<file path="config.mk">
export PLATFORM = ihp-sg13g2
export DESIGN_NAME = if_id_skid
export DESIGN_NICKNAME = d
export VERILOG_FILES = /design/src/rtl/pipe_pkg.sv /design/src/rtl/if_id_skid.sv
export SDC_FILE = /design/constraint.sdc
export NUM_CORES = 1
export LEC_CHECK = 0
export BUFFER_PORTS_ARGS = -buffer_cell sg13g2_buf_2
export CAP_MARGIN = 15
export CELL_PAD_IN_SITES_DETAIL_PLACEMENT = 0
export CELL_PAD_IN_SITES_GLOBAL_PLACEMENT = 1
export CORE_MARGIN = 20
export CORE_UTILIZATION = 45
export CTS_CLUSTER_DIAMETER = 200
export DETAILED_ROUTE_END_ITERATION = 8
export PLACE_DENSITY_LB_ADDON = 0.1
export SLEW_MARGIN = 20
export SYNTH_ARGS = -nofsm -noshare
export SYNTH_HDL_FRONTEND = slang
export SYNTH_SLANG_ARGS = --single-unit
</file>
<file path="constraint.sdc">
create_clock -name clk -period 2.1 [get_ports clk]
set_clock_uncertainty 0.05 [all_clocks]
set_input_delay 0.105 -clock clk [delete_from_list [all_inputs] [get_ports clk]]
set_output_delay 0.105 -clock clk [all_outputs]
set_load 0.1 [all_outputs]
</file>
<file path="src/rtl/pipe_pkg.sv">
//==============================================================================
// Module      : pipe_pkg
// Description : Shared types and constants for the CPU pipeline register stages.
// Revision    : 1.0
//==============================================================================
`default_nettype none

package pipe_pkg;

    localparam int          INSTR_W_DEF   = 32;
    localparam int          PC_W_DEF      = 32;
    localparam logic [31:0] NOP_INSTR_DEF = 32'h0000_0000;

    typedef enum logic [1:0] {
        EMPTY = 2'd0,
        ONE   = 2'd1,
        FULL  = 2'd2
    } pipe_state_t;

    // Number of held entries for a given stage state.
    function automatic logic [1:0] occ_of(input pipe_state_t s);
        case (s)
            ONE:     occ_of = 2'd1;
            FULL:    occ_of = 2'd2;
            default: occ_of = 2'd0;
        endcase
    endfunction

endpackage

`default_nettype wire

</file>
<file path="src/rtl/if_id_skid.sv">
//==============================================================================
// Module      : if_id_skid
// Description : IF/ID pipeline register with two-entry skid buffer and flush.
// Revision    : 1.0
//==============================================================================
`default_nettype none

module if_id_skid
    import pipe_pkg::*;
#(
    parameter int                 INSTR_W   = INSTR_W_DEF,
    parameter int                 PC_W      = PC_W_DEF,
    parameter logic [INSTR_W-1:0] NOP_INSTR = INSTR_W'(NOP_INSTR_DEF)
) (
    input  logic               clk,
    input  logic               rst,
    input  logic               flush,
    input  logic               in_valid,
    output logic               in_ready,
    input  logic [INSTR_W-1:0] in_instr,
    input  logic [PC_W-1:0]    in_npc,
    output logic               out_valid,
    input  logic               out_ready,
    output logic [INSTR_W-1:0] out_instr,
    output logic [PC_W-1:0]    out_npc,
    output logic [1:0]         occupancy
);

    pipe_state_t        r_state;
    pipe_state_t        w_state_nxt;
    logic [INSTR_W-1:0] r_skid_instr;
    logic [PC_W-1:0]    r_skid_npc;
    logic               w_in_fire;
    logic               w_out_fire;

    assign w_in_fire  = in_valid & in_ready;
    assign w_out_fire = out_valid & out_ready;

    always_comb begin
        w_state_nxt = r_state;
        case (r_state)
            EMPTY: if (w_in_fire) w_state_nxt = ONE;
            ONE: begin
                if (w_in_fire && !w_out_fire)      w_state_nxt = FULL;
                else if (!w_in_fire && w_out_fire) w_state_nxt = EMPTY;
            end
            FULL:    if (w_out_fire) w_state_nxt = ONE;
            default: w_state_nxt = EMPTY;
        endcase
    end

    // Handshake flags are registered from the next state so that in_ready
    // never depends combinationally on out_ready.
    always_ff @(posedge clk) begin
        if (rst || flush) begin
            r_state   <= EMPTY;
            in_ready  <= 1'b1;
            out_valid <= 1'b0;
            out_instr <= NOP_INSTR;
            out_npc   <= '0;
            occupancy <= 2'd0;
        end else begin
            r_state   <= w_state_nxt;
            in_ready  <= (w_state_nxt != FULL);
            out_valid <= (w_state_nxt != EMPTY);
            occupancy <= occ_of(w_state_nxt);
            case (r_state)
                EMPTY: begin
                    if (w_in_fire) begin
                        out_instr <= in_instr;
                        out_npc   <= in_npc;
                    end
                end
                ONE: begin
                    if (w_in_fire && w_out_fire) begin
                        out_instr <= in_instr;
                        out_npc   <= in_npc;
                    end else if (w_in_fire) begin
                        r_skid_instr <= in_instr;
                        r_skid_npc   <= in_npc;
                    end else if (w_out_fire) begin
                        out_instr <= NOP_INSTR;
                        out_npc   <= '0;
                    end
                end
                FULL: begin
                    if (w_out_fire) begin
                        out_instr <= r_skid_instr;
                        out_npc   <= r_skid_npc;
                    end
                end
                default: begin
                    out_instr <= NOP_INSTR;
                    out_npc   <= '0;
                end
            endcase
        end
    end

endmodule

`default_nettype wire
</file>
==> results.json, run 1 <==
{
  "num-nets-final": 1020,
  "clkTransAtPathRegs_ps": 30,
  "worstMarginPinSlew_ps": 254,
  "metal4WireLength_um": 258,
  "synthesis.area_um2": 12100,
  "tapcell.inserted": 0,
  "hold_path.class": "in -> reg",
  "cp_max_fanout": 8,
  "fin_worst_hold_slack_ps": 250,
  "final_max_slew_viol_count": 0,
  "diodes": 0,
  "cts_tree": "built",
  "setup_viol_count_final": 0,
  "via_count": 5279,
  "antenna_found_initial": 0,
  "yosys.cell_types.count": 28,
  "timing.final.crit_share_pct": 77.3,
  "clockBufferDepth": 3,
  "numCtsBuffers": 49,
  "gpl.final_weighted_congestion": 0.540,
  "synth.avg_cell_area_um2": 22.6,
  "maximum_number_of_pins_on_one_net_before_global_route_repair": 17,
  "critPathKind": "reg -> reg",
  "fin_setup_tns_ps": 0,
  "timing.final.hold_violations": 0,
  "die_height_um": 204,
  "number_of_primary_i_o_pins": 137,
  "clk-insertion-delay-late_ps": 360,
  "placement.io_buffers": 136,
  "clock-sinks": 134,
  "detail-route-antenna-nets": 0,
  "area_delta_synth_final_pct": 32.6,
  "drv_cap": 0,
  "critical_path_required_ps": 2280,
  "run_status": "complete, but fails checks",
  "endpoint_kind": "flop",
  "drv_fanout": 1,
  "static-leakage-power_nw": 738,
  "synth_top_cells_by_area": "sg13g2_dfrbpq_1 (54%), sg13g2_mux2_1 (9.6%), sg13g2_a221oi_1 (7.8%)",
  "highest_layer": "Metal4",
  "worst-endpoint-arrival_ps": 1800,
  "share_of_the_synthesized_area_in_the_top_cell_type_pct": 54.2,
  "maxSlewHeadroom_pct": 89.9,
  "floorplan.die.width_um": 204,
  "routedLengthmetal2_mm": 13.3,
  "syn_inst": 537,
  "dp_hpwl_mm": 19.1,
  "synth.yosys.seq_area_share_pct": 54.2,
  "final_layout_size_suffix_gt1_share_pct": 21.4,
  "cellPowerDensity_nw_per_um2": 495,
  "htreeDepth": 5,
  "floorplan.die_area_um2": 41700,
  "cts.repair_timing.setup_buffer_count": 0,
  "grt_setup_unrepaired": "false",
  "globalRouteOverflowTotal": 0,
  "routed-wl-metal3_mm": 11.4,
  "synth_top_cell_by_area": "sg13g2_dfrbpq_1",
  "row_count": 42,
  "detail_route.vias_per_cell": 5.53,
  "violations": "max-fanout violations",
  "clk_root_buffer_cell": "sg13g2_buf_8",
  "grt_pass1_wl_mm": 38.8,
  "initial_core_util_pct": 46.6,
  "timing.critical_path.from_type": "flop",
  "route.detailed.wl_per_inst_um": 26.1,
  "timing.final.crit_period_ps": 1620,
  "max_freq_mhz": 616,
  "drtIter0Drc": 228,
  "wirelength_mm": 24.9,
  "vdd.ir_drop.worst_v": 0.00501,
  "synth-seq-cells": 134,
  "drc": 0,
  "yosysWarnings": 1,
  "yosys_most_used_dff": "sg13g2_dfrbpq_1",
  "detailedRoute.firstPassIterationCount": 4,
  "grt_pass1_vias": 5821,
  "core_area_um2": 26000,
  "grt_usage_pct": 8.01
}
==> layout make-up <==
class / count / area (µm²)
sequential: 134 / 6560
tie: 134 / 973
timing repair buffer: 283 / 2970
clock inverter: 6 / 32.7
fill: 1331 / 9920
inverter: 65 / 354
clock buffer: 49 / 1500
multi-input combinational: 284 / 3670
==> sequential cells by signal, indices dropped and copies added, names as in the netlist <==
signal / flops
out_instr: 32
out_npc: 32
r_skid_instr: 32
r_skid_npc: 32
occupancy: 2
r_state: 2
in_ready: 1
out_valid: 1
==> worst max-delay path: stages (launching register included) <==
cell and delay (ps):
sg13g2_dfrbpq_1 180, sg13g2_buf_1 150, sg13g2_nand3b_1 110, sg13g2_and3_1 250, sg13g2_buf_1 240, sg13g2_buf_1 170, sg13g2_buf_1 200, sg13g2_a221oi_1 120
==> what timing repair did <==
item | in CTS | in global routing
endpoints found under the hold margin | 133 | 0
gates resized for setup | 0 | 0
hold buffers | 69 | 0
==> final timing paths <==
check        slack [ps]  cells after the start                         to                      from
max                 480                      7  out_instr[7]$_SDFFE_PP0P_     r_state[0]$_SDFF_PP0_
min                 250                      3    r_skid_npc[2]$_DFFE_PP_                 in_npc[2]
max reg2reg         480                      7  out_instr[7]$_SDFFE_PP0P_     r_state[0]$_SDFF_PP0_
min reg2reg         260                      2   out_npc[16]$_SDFFE_PP0P_  out_npc[16]$_SDFFE_PP0P_
==> placed cells by master, fill, tap and decap left out, drive strengths merged <==
cell type,count
nand2,4
nand2b,1
nor2b,1
nor2,2
or2,1
nand3,4
nor4,1
nand4,1
mux2,64
dlygate4sd3,69
o21ai,65
a221oi,65
tiehi,134
nand3b,1
and3,3
a22oi,64
buf,263
inv,71
a21oi,5
a21o,2
dfrbpq,134
==> metrics by stage <==
stage	util [%]	total power, W	worst slack [ps]	area [µm²]	instances
6_report	61.8	0.00795	476	16100	955
5_1_grt	61.8	0.00820	351	16100	955
4_1_cts	61.8	0.00798	461	16100	955
3_5_place_dp	51.6	0.00471	482	13400	831
3_3_place_gp	51.6	0.00469	563	13400	831
2_1_floorplan	-	0.00459	689	13100	670
==> layer usage <==
metal   vias up  global-route usage, %
Metal2     2394                   19.4
Metal1     2824                      -
Metal3       61                   13.2
Metal4        0                 0.0739
Metal5        -                      0
==> power breakdown <==
group	internal [W]	switching (W)	total (W)
registers	0.00387	0.000117	0.00399
clock network	0.00226	0.000922	0.00318
logic	0.000315	0.000458	0.000773
total	0.00645	0.00150	0.00795
==> cells in the mapped netlist (2+ instances only) <==
| library cell | n |
|---|---|
| sg13g2_a22oi_1 | 64 |
| sg13g2_nand2_2 | 2 |
| sg13g2_inv_1 | 65 |
| sg13g2_nand2_1 | 2 |
| sg13g2_a21o_1 | 2 |
| sg13g2_dfrbpq_1 | 134 |
| sg13g2_and3_1 | 3 |
| sg13g2_nand3_1 | 4 |
| sg13g2_buf_16 | 16 |
| sg13g2_a21oi_1 | 3 |
| sg13g2_o21ai_1 | 65 |
| sg13g2_a21oi_2 | 2 |
| sg13g2_buf_8 | 30 |
| sg13g2_mux2_1 | 64 |
| sg13g2_a221oi_1 | 65 |
| sg13g2_buf_4 | 4 |
==> logic make-up (layout without fill, tap and decap cells) <==
logic type,count (synthesis),count (layout),share of synthesized area (%)
AO/OA/AOI/OAI,201,201,19.1
other,1,134,0.0599
AND/OR/NAND/NOR,19,19,1.66
flip-flops,134,134,54.2
multiplexers,64,64,9.58
buffers and inverters,118,403,15.5
Power figures use the tool's default switching activity.
==> run 2: changes to the inputs <==
Settings changed: ABC_AREA from default to 1, CORE_UTILIZATION 45 to 41.
Clock period 2.1 ns to 1.4 ns, I/O delays scaled along.
==> run 2 against run 1 <==
  * Power grew 53%
  * Sequential power grew 49%
  * Synthesized area grew 16%
  * Final cell count grew 44%
  * Highest routed layer unchanged
  * Setup slack lost 350 ps
  * Critical endpoint is now out_npc[28]$_SDFFE_PP0P_
  * The run still ends with max-fanout violations unresolved
  * Die area grew 22%
==> results.json, run 2 <==
{
  "crit_slowest_cell": "sg13g2_buf_1",
  "worst_hold_startpoint": "in_valid",
  "wirelength_mm": 29.0,
  "timing.final.hold_violations": 0,
  "detail_route.vias_per_cell": 4.85,
  "maximum_number_of_pins_on_one_net_before_global_route_repair": 17,
  "num-nets-final": 1444,
  "numCtsBuffers": 49,
  "synth.yosys.seq_area_share_pct": 46.8,
  "htreeDepth": 5,
  "diodes": 0,
  "antenna_found_initial": 0,
  "die_height_um": 225,
  "drv_fanout": 1,
  "critical_path_required_ps": 1600,
  "tapcell.inserted": 0,
  "clkTransAtPathRegs_ps": 30,
  "vdd.ir_drop.worst_v": 0.00888,
  "row_count": 48,
  "hold_path.class": "in -> reg",
  "detail-route-antenna-nets": 0,
  "cellPowerDensity_nw_per_um2": 654,
  "number_of_primary_i_o_pins": 137,
  "yosysWarnings": 1,
  "core_area_um2": 33500,
  "synth.cells.most_frequent": "sg13g2_nand2_1 (201), sg13g2_inv_1 (135), sg13g2_dfrbpq_1 (134)",
  "clk-insertion-delay-late_ps": 370,
  "static-leakage-power_nw": 1050,
  "yosys.cell_types.count": 18,
  "floorplan.die.width_um": 225,
  "dp_hpwl_mm": 22.2,
  "r2r_setup_slack_ps": 130,
  "worstReg2RegStart": "r_state[1]$_SDFF_PP0_",
  "clk_root_buffer_cell": "sg13g2_buf_8",
  "synth_top_cells_by_area": "sg13g2_dfrbpq_1 (47%), sg13g2_nand2_1 (10%), sg13g2_nand3_1 (8.3%)",
  "timing.critical_path.max_delay_family": "buffers and inverters",
  "synthesis.area_um2": 14000,
  "synth_top_cell_by_area": "sg13g2_dfrbpq_1",
  "yosys_most_used_dff": "sg13g2_dfrbpq_1",
  "placedInstanceArea_um2": 15900,
  "worstMarginPinSlew_ps": 266,
  "worstHoldPathCells": 5,
  "via_count": 6687,
  "floorplan.die_area_um2": 50600,
  "timing.final.crit_share_pct": 90.9,
  "critical_path_buf_inv_count": 3,
  "final_core_utilization_pct": 55.3,
  "grt_pass1_vias": 7069,
  "final_max_slew_viol_count": 0,
  "gpl.final_weighted_congestion": 0.522,
  "globalRouteOverflowTotal": 0,
  "syn_inst": 945,
  "share_of_the_synthesized_area_in_the_top_cell_type_pct": 46.8,
  "drc": 0,
  "ff2ff_path_depth": 7,
  "route.detailed.wl_per_inst_um": 21.0,
  "grt_setup_unrepaired": "false",
  "run_status": "complete, but fails checks",
  "grt_pass1_wl_mm": 45.6,
  "maxSlewHeadroom_pct": 89.4,
  "fin_worst_hold_slack_ps": 51.8,
  "synth.avg_cell_area_um2": 14.9,
  "fin_setup_tns_ps": 0,
  "max_freq_mhz": 786,
  "violations": "max-fanout violations",
  "post-layout-total-power_w": 0.0121,
  "timing.critical_path.from_type": "flop",
  "drv_cap": 0,
  "clock-sinks": 134,
  "crit_path_cell_trace": "nor2_2 > inv_2 > buf_1 > buf_1 > a21oi_2 > nor2_1 > nor2_2",
  "drtIter0Drc": 180,
  "cp_max_fanout": 8,
  "worst-endpoint-arrival_ps": 1480,
  "final_common_cell": "sg13g2_nand2_1",
  "synth_most_common_cell": "sg13g2_nand2_1",
  "setup_viol_count_final": 0,
  "final_layout_size_suffix_gt1_share_pct": 25.7,
  "area_delta_synth_final_pct": 32.2,
  "timing.final.crit_period_ps": 1270,
  "synth-seq-cells": 134,
  "cp-startpoint": "r_state[1]$_SDFF_PP0_",
  "cts_repair_resize_count": 0,
  "placement.io_buffers": 136,
  "grt_usage_pct": 7.71,
  "mostFrequentLayoutCells": "sg13g2_nand2_1 (201), sg13g2_buf_2 (160), sg13g2_inv_1 (141)",
  "clockBufferDepth": 3,
  "critical-path-max-stage-delay_ps": 270,
  "critical_path.reg2reg.endpoint": "out_npc[28]$_SDFFE_PP0P_",
  "cts_tree": "built",
  "endpoint_kind": "flop",
  "critPathKind": "reg -> reg",
  "hold-path-endpoint": "occupancy[1]$_SDFF_PP0_",
  "detailedRoute.firstPassIterationCount": 4,
  "final_area_um2": 18600,
  "initial_core_util_pct": 41.9
}
==> run 2: worst max path at each step <==
stage / endpoint / cells after the start
after detailed placement: out_npc[28]$_SDFFE_PP0P_ / 7
after floorplan: out_instr[0]$_SDFFE_PP0P_ / 8
final: out_npc[28]$_SDFFE_PP0P_ / 7
after CTS: out_instr[7]$_SDFFE_PP0P_ / 7
after global routing: out_npc[28]$_SDFFE_PP0P_ / 7
after global placement: out_instr[7]$_SDFFE_PP0P_ / 7
==> run 2: routing by layer <==
layer	wire (µm)	part of all wire [%]	GRT usage, %
Metal2	16100	56	19.4
Metal3	12600	44	12.3
Metal4	202	0.70	0
Metal5	0	0	0
==> run 2: kinds of logic after synthesis <==
group	count (synthesis)	synth area share, %
buf+inv	208	14.6
other cells	1	0.0517
simple gates	470	27.7
compound gates	132	10.9
flops	134	46.8
==> run 2: repair_timing <==
| item | CTS | global route |
|---|---|---|
| hold endpoints to repair | 133 | 0 |
| setup buffers | 0 | 0 |
| hold buffers | 67 | 0 |
==> run 2: power breakdown <==
part / total (W) / internal [W] / switching (W)
registers: 0.00594 / 0.00579 / 0.000143
clock network: 0.00482 / 0.00340 / 0.00143
logic: 0.00138 / 0.000500 / 0.000882
total: 0.0121 / 0.00969 / 0.00245
==> run 2: worst register-to-register path: stages (launching register included) <==
cell and delay, ps:
sg13g2_dfrbpq_1 240, sg13g2_nor2_2 100, sg13g2_inv_2 50, sg13g2_buf_1 210
sg13g2_buf_1 270, sg13g2_a21oi_2 100, sg13g2_nor2_1 100, sg13g2_nor2_2 40
==> run 2: area by class of cell <==
| class | instances | area [µm²] |
|---|---|---|
| Clock buffer | 49 | 1500 |
| Clock inverter | 6 | 32.7 |
| Fill cell | 1940 | 15000 |
| Inverter | 139 | 767 |
| Multi-Input combinational cell | 602 | 5420 |
| Sequential cell | 134 | 6560 |
| Tie cell | 134 | 973 |
| Timing Repair Buffer | 315 | 3290 |
==> run 2: through the flow <==
stage          setup WS (ps)  std cells
6_report                 127       1379
5_1_grt                 9.69       1379
4_1_cts                  114       1379
3_5_place_dp             124       1257
3_3_place_gp             144       1257
2_1_floorplan            129       1078
==> run 3: changes to the inputs <==
Settings changed: ABC_AREA 1 to 0, CORE_UTILIZATION 41 to 42.
==> run 3 against run 2 <==
  * The run still ends with max-fanout violations unresolved
  * Combinational power decreased by 14%
  * Power decreased by 1.5%
  * Sequential share of layout area increased by 4.9 points
  * Sequential cell count unchanged
  * Global-route usage increased by 0.081 points
  * Largest cell class unchanged
==> results.json, run 3 (synthesis results as in run 1) <==
{
  "placement.io_buffers": 136,
  "row_count": 44,
  "hold-path-endpoint": "r_skid_instr[13]$_DFFE_PP_",
  "detailedRoute.firstPassIterationCount": 4,
  "detail-route-antenna-nets": 0,
  "timing.final.hold_violations": 0,
  "use_metal4_pct": 0,
  "fin_setup_tns_ps": 0,
  "vdd.ir_drop.worst_v": 0.0130,
  "route.detailed.wl_per_inst_um": 26.5,
  "cp_max_fanout": 8,
  "timing.critical_path.from_type": "primary input",
  "dp_hpwl_mm": 19.4,
  "grt_util_metal2_pct": 18.9,
  "core_area_um2": 28200,
  "timing.final.crit_period_ps": 1320,
  "numCtsBuffers": 49,
  "clk_root_buffer_cell": "sg13g2_buf_8",
  "final_max_slew_viol_count": 0,
  "num-nets-final": 1030,
  "drc": 0,
  "wirelength_mm": 25.6,
  "worstHoldPathCells": 3,
  "clock-sinks": 134,
  "post-layout-total-power_w": 0.0120,
  "timing.final.crit_share_pct": 94.3,
  "mostFrequentLayoutCells": "sg13g2_buf_2 (158), sg13g2_tiehi (134), sg13g2_dfrbpq_1 (132)",
  "worstMarginPinSlew_ps": 225,
  "maximum_number_of_pins_on_one_net_before_global_route_repair": 17,
  "drv_cap": 0,
  "detail_route.vias_per_cell": 5.55,
  "grt_pass1_wl_mm": 39.7,
  "critical_path.reg2reg.endpoint": "r_skid_npc[23]$_DFFE_PP_",
  "worstReg2RegStart": "r_state[0]$_SDFF_PP0_",
  "hold_path.class": "in -> reg",
  "critPathKind": "in -> reg",
  "critical_path_buf_inv_count": 5,
  "diodes": 0,
  "run_status": "complete, but fails checks",
  "clockBufferDepth": 3,
  "drtIter0Drc": 237,
  "worst-endpoint-arrival_ps": 1500,
  "number_of_primary_i_o_pins": 137,
  "r2r_setup_slack_ps": 80,
  "ff2ff_path_depth": 6,
  "crit_slowest_cell": "sg13g2_dlygate4sd3_1",
  "antenna_found_initial": 0,
  "grt_usage_pct": 7.79,
  "worst_hold_startpoint": "in_instr[13]",
  "via_count": 5352,
  "grt_pass1_vias": 5852,
  "critical-path-max-stage-delay_ps": 380,
  "timing.critical_path.max_delay_family": "buffers and inverters",
  "groute.layer.metal3.usage_pct": 12.9,
  "tapcell.inserted": 0,
  "htreeDepth": 5,
  "minimum_setup_slack_after_placement_ps": 14.3,
  "violations": "max-fanout violations",
  "initial_core_util_pct": 43.0,
  "drv_fanout": 1,
  "cts_tree": "built",
  "die_height_um": 210,
  "crit_path_cell_trace": "dlygate4sd3_1 > buf_2 > nor2_2 > dlygate4sd3_1 > buf_2 > buf_1 > o21ai_1 > a221oi_1",
  "max_freq_mhz": 758,
  "floorplan.die.width_um": 210,
  "gpl.final_weighted_congestion": 0.547,
  "layer_carrying_the_most_global_route_usage": "Metal2",
  "critical_path_required_ps": 1580,
  "cp.depth": 8,
  "final_core_utilization_pct": 57.8,
  "area_delta_synth_final_pct": 34.4,
  "globalRouteOverflowTotal": 0,
  "setup_viol_count_final": 0,
  "cellPowerDensity_nw_per_um2": 734,
  "maxSlewHeadroom_pct": 91.0,
  "final_layout_size_suffix_gt1_share_pct": 23.8,
  "clk-insertion-delay-late_ps": 360,
  "clkTransAtPathRegs_ps": 20,
  "fin_ws_ps": 80.0,
  "endpoint_kind": "flop",
  "final_common_cell": "sg13g2_buf_2",
  "floorplan.die_area_um2": 44100,
  "static-leakage-power_nw": 869
}
[run 3: changes by cell type in the layout (fill, tap and decap cells not counted), sizes merged, moves of 2 or more]
| cell | change |
|---|---|
| nand2 | -203 |
| nor2 | -133 |
| nand3 | -124 |
| inv | -74 |
| a221oi | +65 |
| a22oi | +64 |
| mux2 | +64 |
| a21oi | -61 |
| buf | -24 |
| and3 | +3 |
| a21o | +2 |
| dlygate4sd3 | +2 |
[run 3: power by group]
group	internal [W]	switching, W	total, W
combinational	0.000491	0.000692	0.00118
clock	0.00339	0.00139	0.00479
sequential	0.00581	0.000172	0.00599
total	0.00970	0.00226	0.0120
[run 3: per-layer routing]
metal | up-vias | routed length, µm
Metal5 | - | 0
Metal4 | 0 | 425
Metal3 | 90 | 11700
Metal2 | 2411 | 13500
Metal1 | 2851 | -
[run 3: area by class of cell]
type | instances | area (µm²)
Timing Repair Buffer | 293 | 3180
Sequential cell | 134 | 6570
Inverter | 65 | 354
Fill cell | 1483 | 11900
Clock buffer | 49 | 1500
Clock inverter | 6 | 32.7
Tie cell | 134 | 973
Multi-Input combinational cell | 284 | 3680
[run 3: stage by stage]
| stage | cell area, µm² | hold slack, ps | instances |
|---|---|---|---|
| 2_1_floorplan | 13100 | 149 | 670 |
| 3_3_place_gp | 13500 | 219 | 836 |
| 3_5_place_dp | 13500 | 222 | 836 |
| 4_1_cts | 16200 | 197 | 960 |
| 5_1_grt | 16300 | 203 | 965 |
| 6_report | 16300 | 219 | 965 |
[run 3: worst max-delay path by stage]
| stage | end | startpoint |
|---|---|---|
| after CTS | r_skid_npc[31]$_DFFE_PP_ | r_state[0]$_SDFF_PP0_ |
| after detailed placement | out_npc[10]$_SDFFE_PP0P_ | in_ready$_SDFF_PP1_ |
| final | out_npc[31]$_SDFFE_PP0P_ | rst |
| after global routing | out_npc[4]$_SDFFE_PP0P_ | in_ready$_SDFF_PP1_ |
| after global placement | out_npc[10]$_SDFFE_PP0P_ | in_ready$_SDFF_PP1_ |
| after floorplan | out_instr[0]$_SDFFE_PP0P_ | in_ready$_SDFF_PP1_ |
[run 3: repair_timing]
| item | in CTS | in global routing |
|---|---|---|
| setup endpoints to repair | 1 | 78 |
| endpoints found under the hold margin | 133 | 0 |
| setup buffers | 0 | 5 |
| hold buffers | 69 | 0 |
| gates resized for setup | 1 | 11 |
[run 3: tightest hold or removal path: stages]
cell and delay [ps]:
sg13g2_dlygate4sd3_1 340, sg13g2_buf_2 80, sg13g2_mux2_1 80
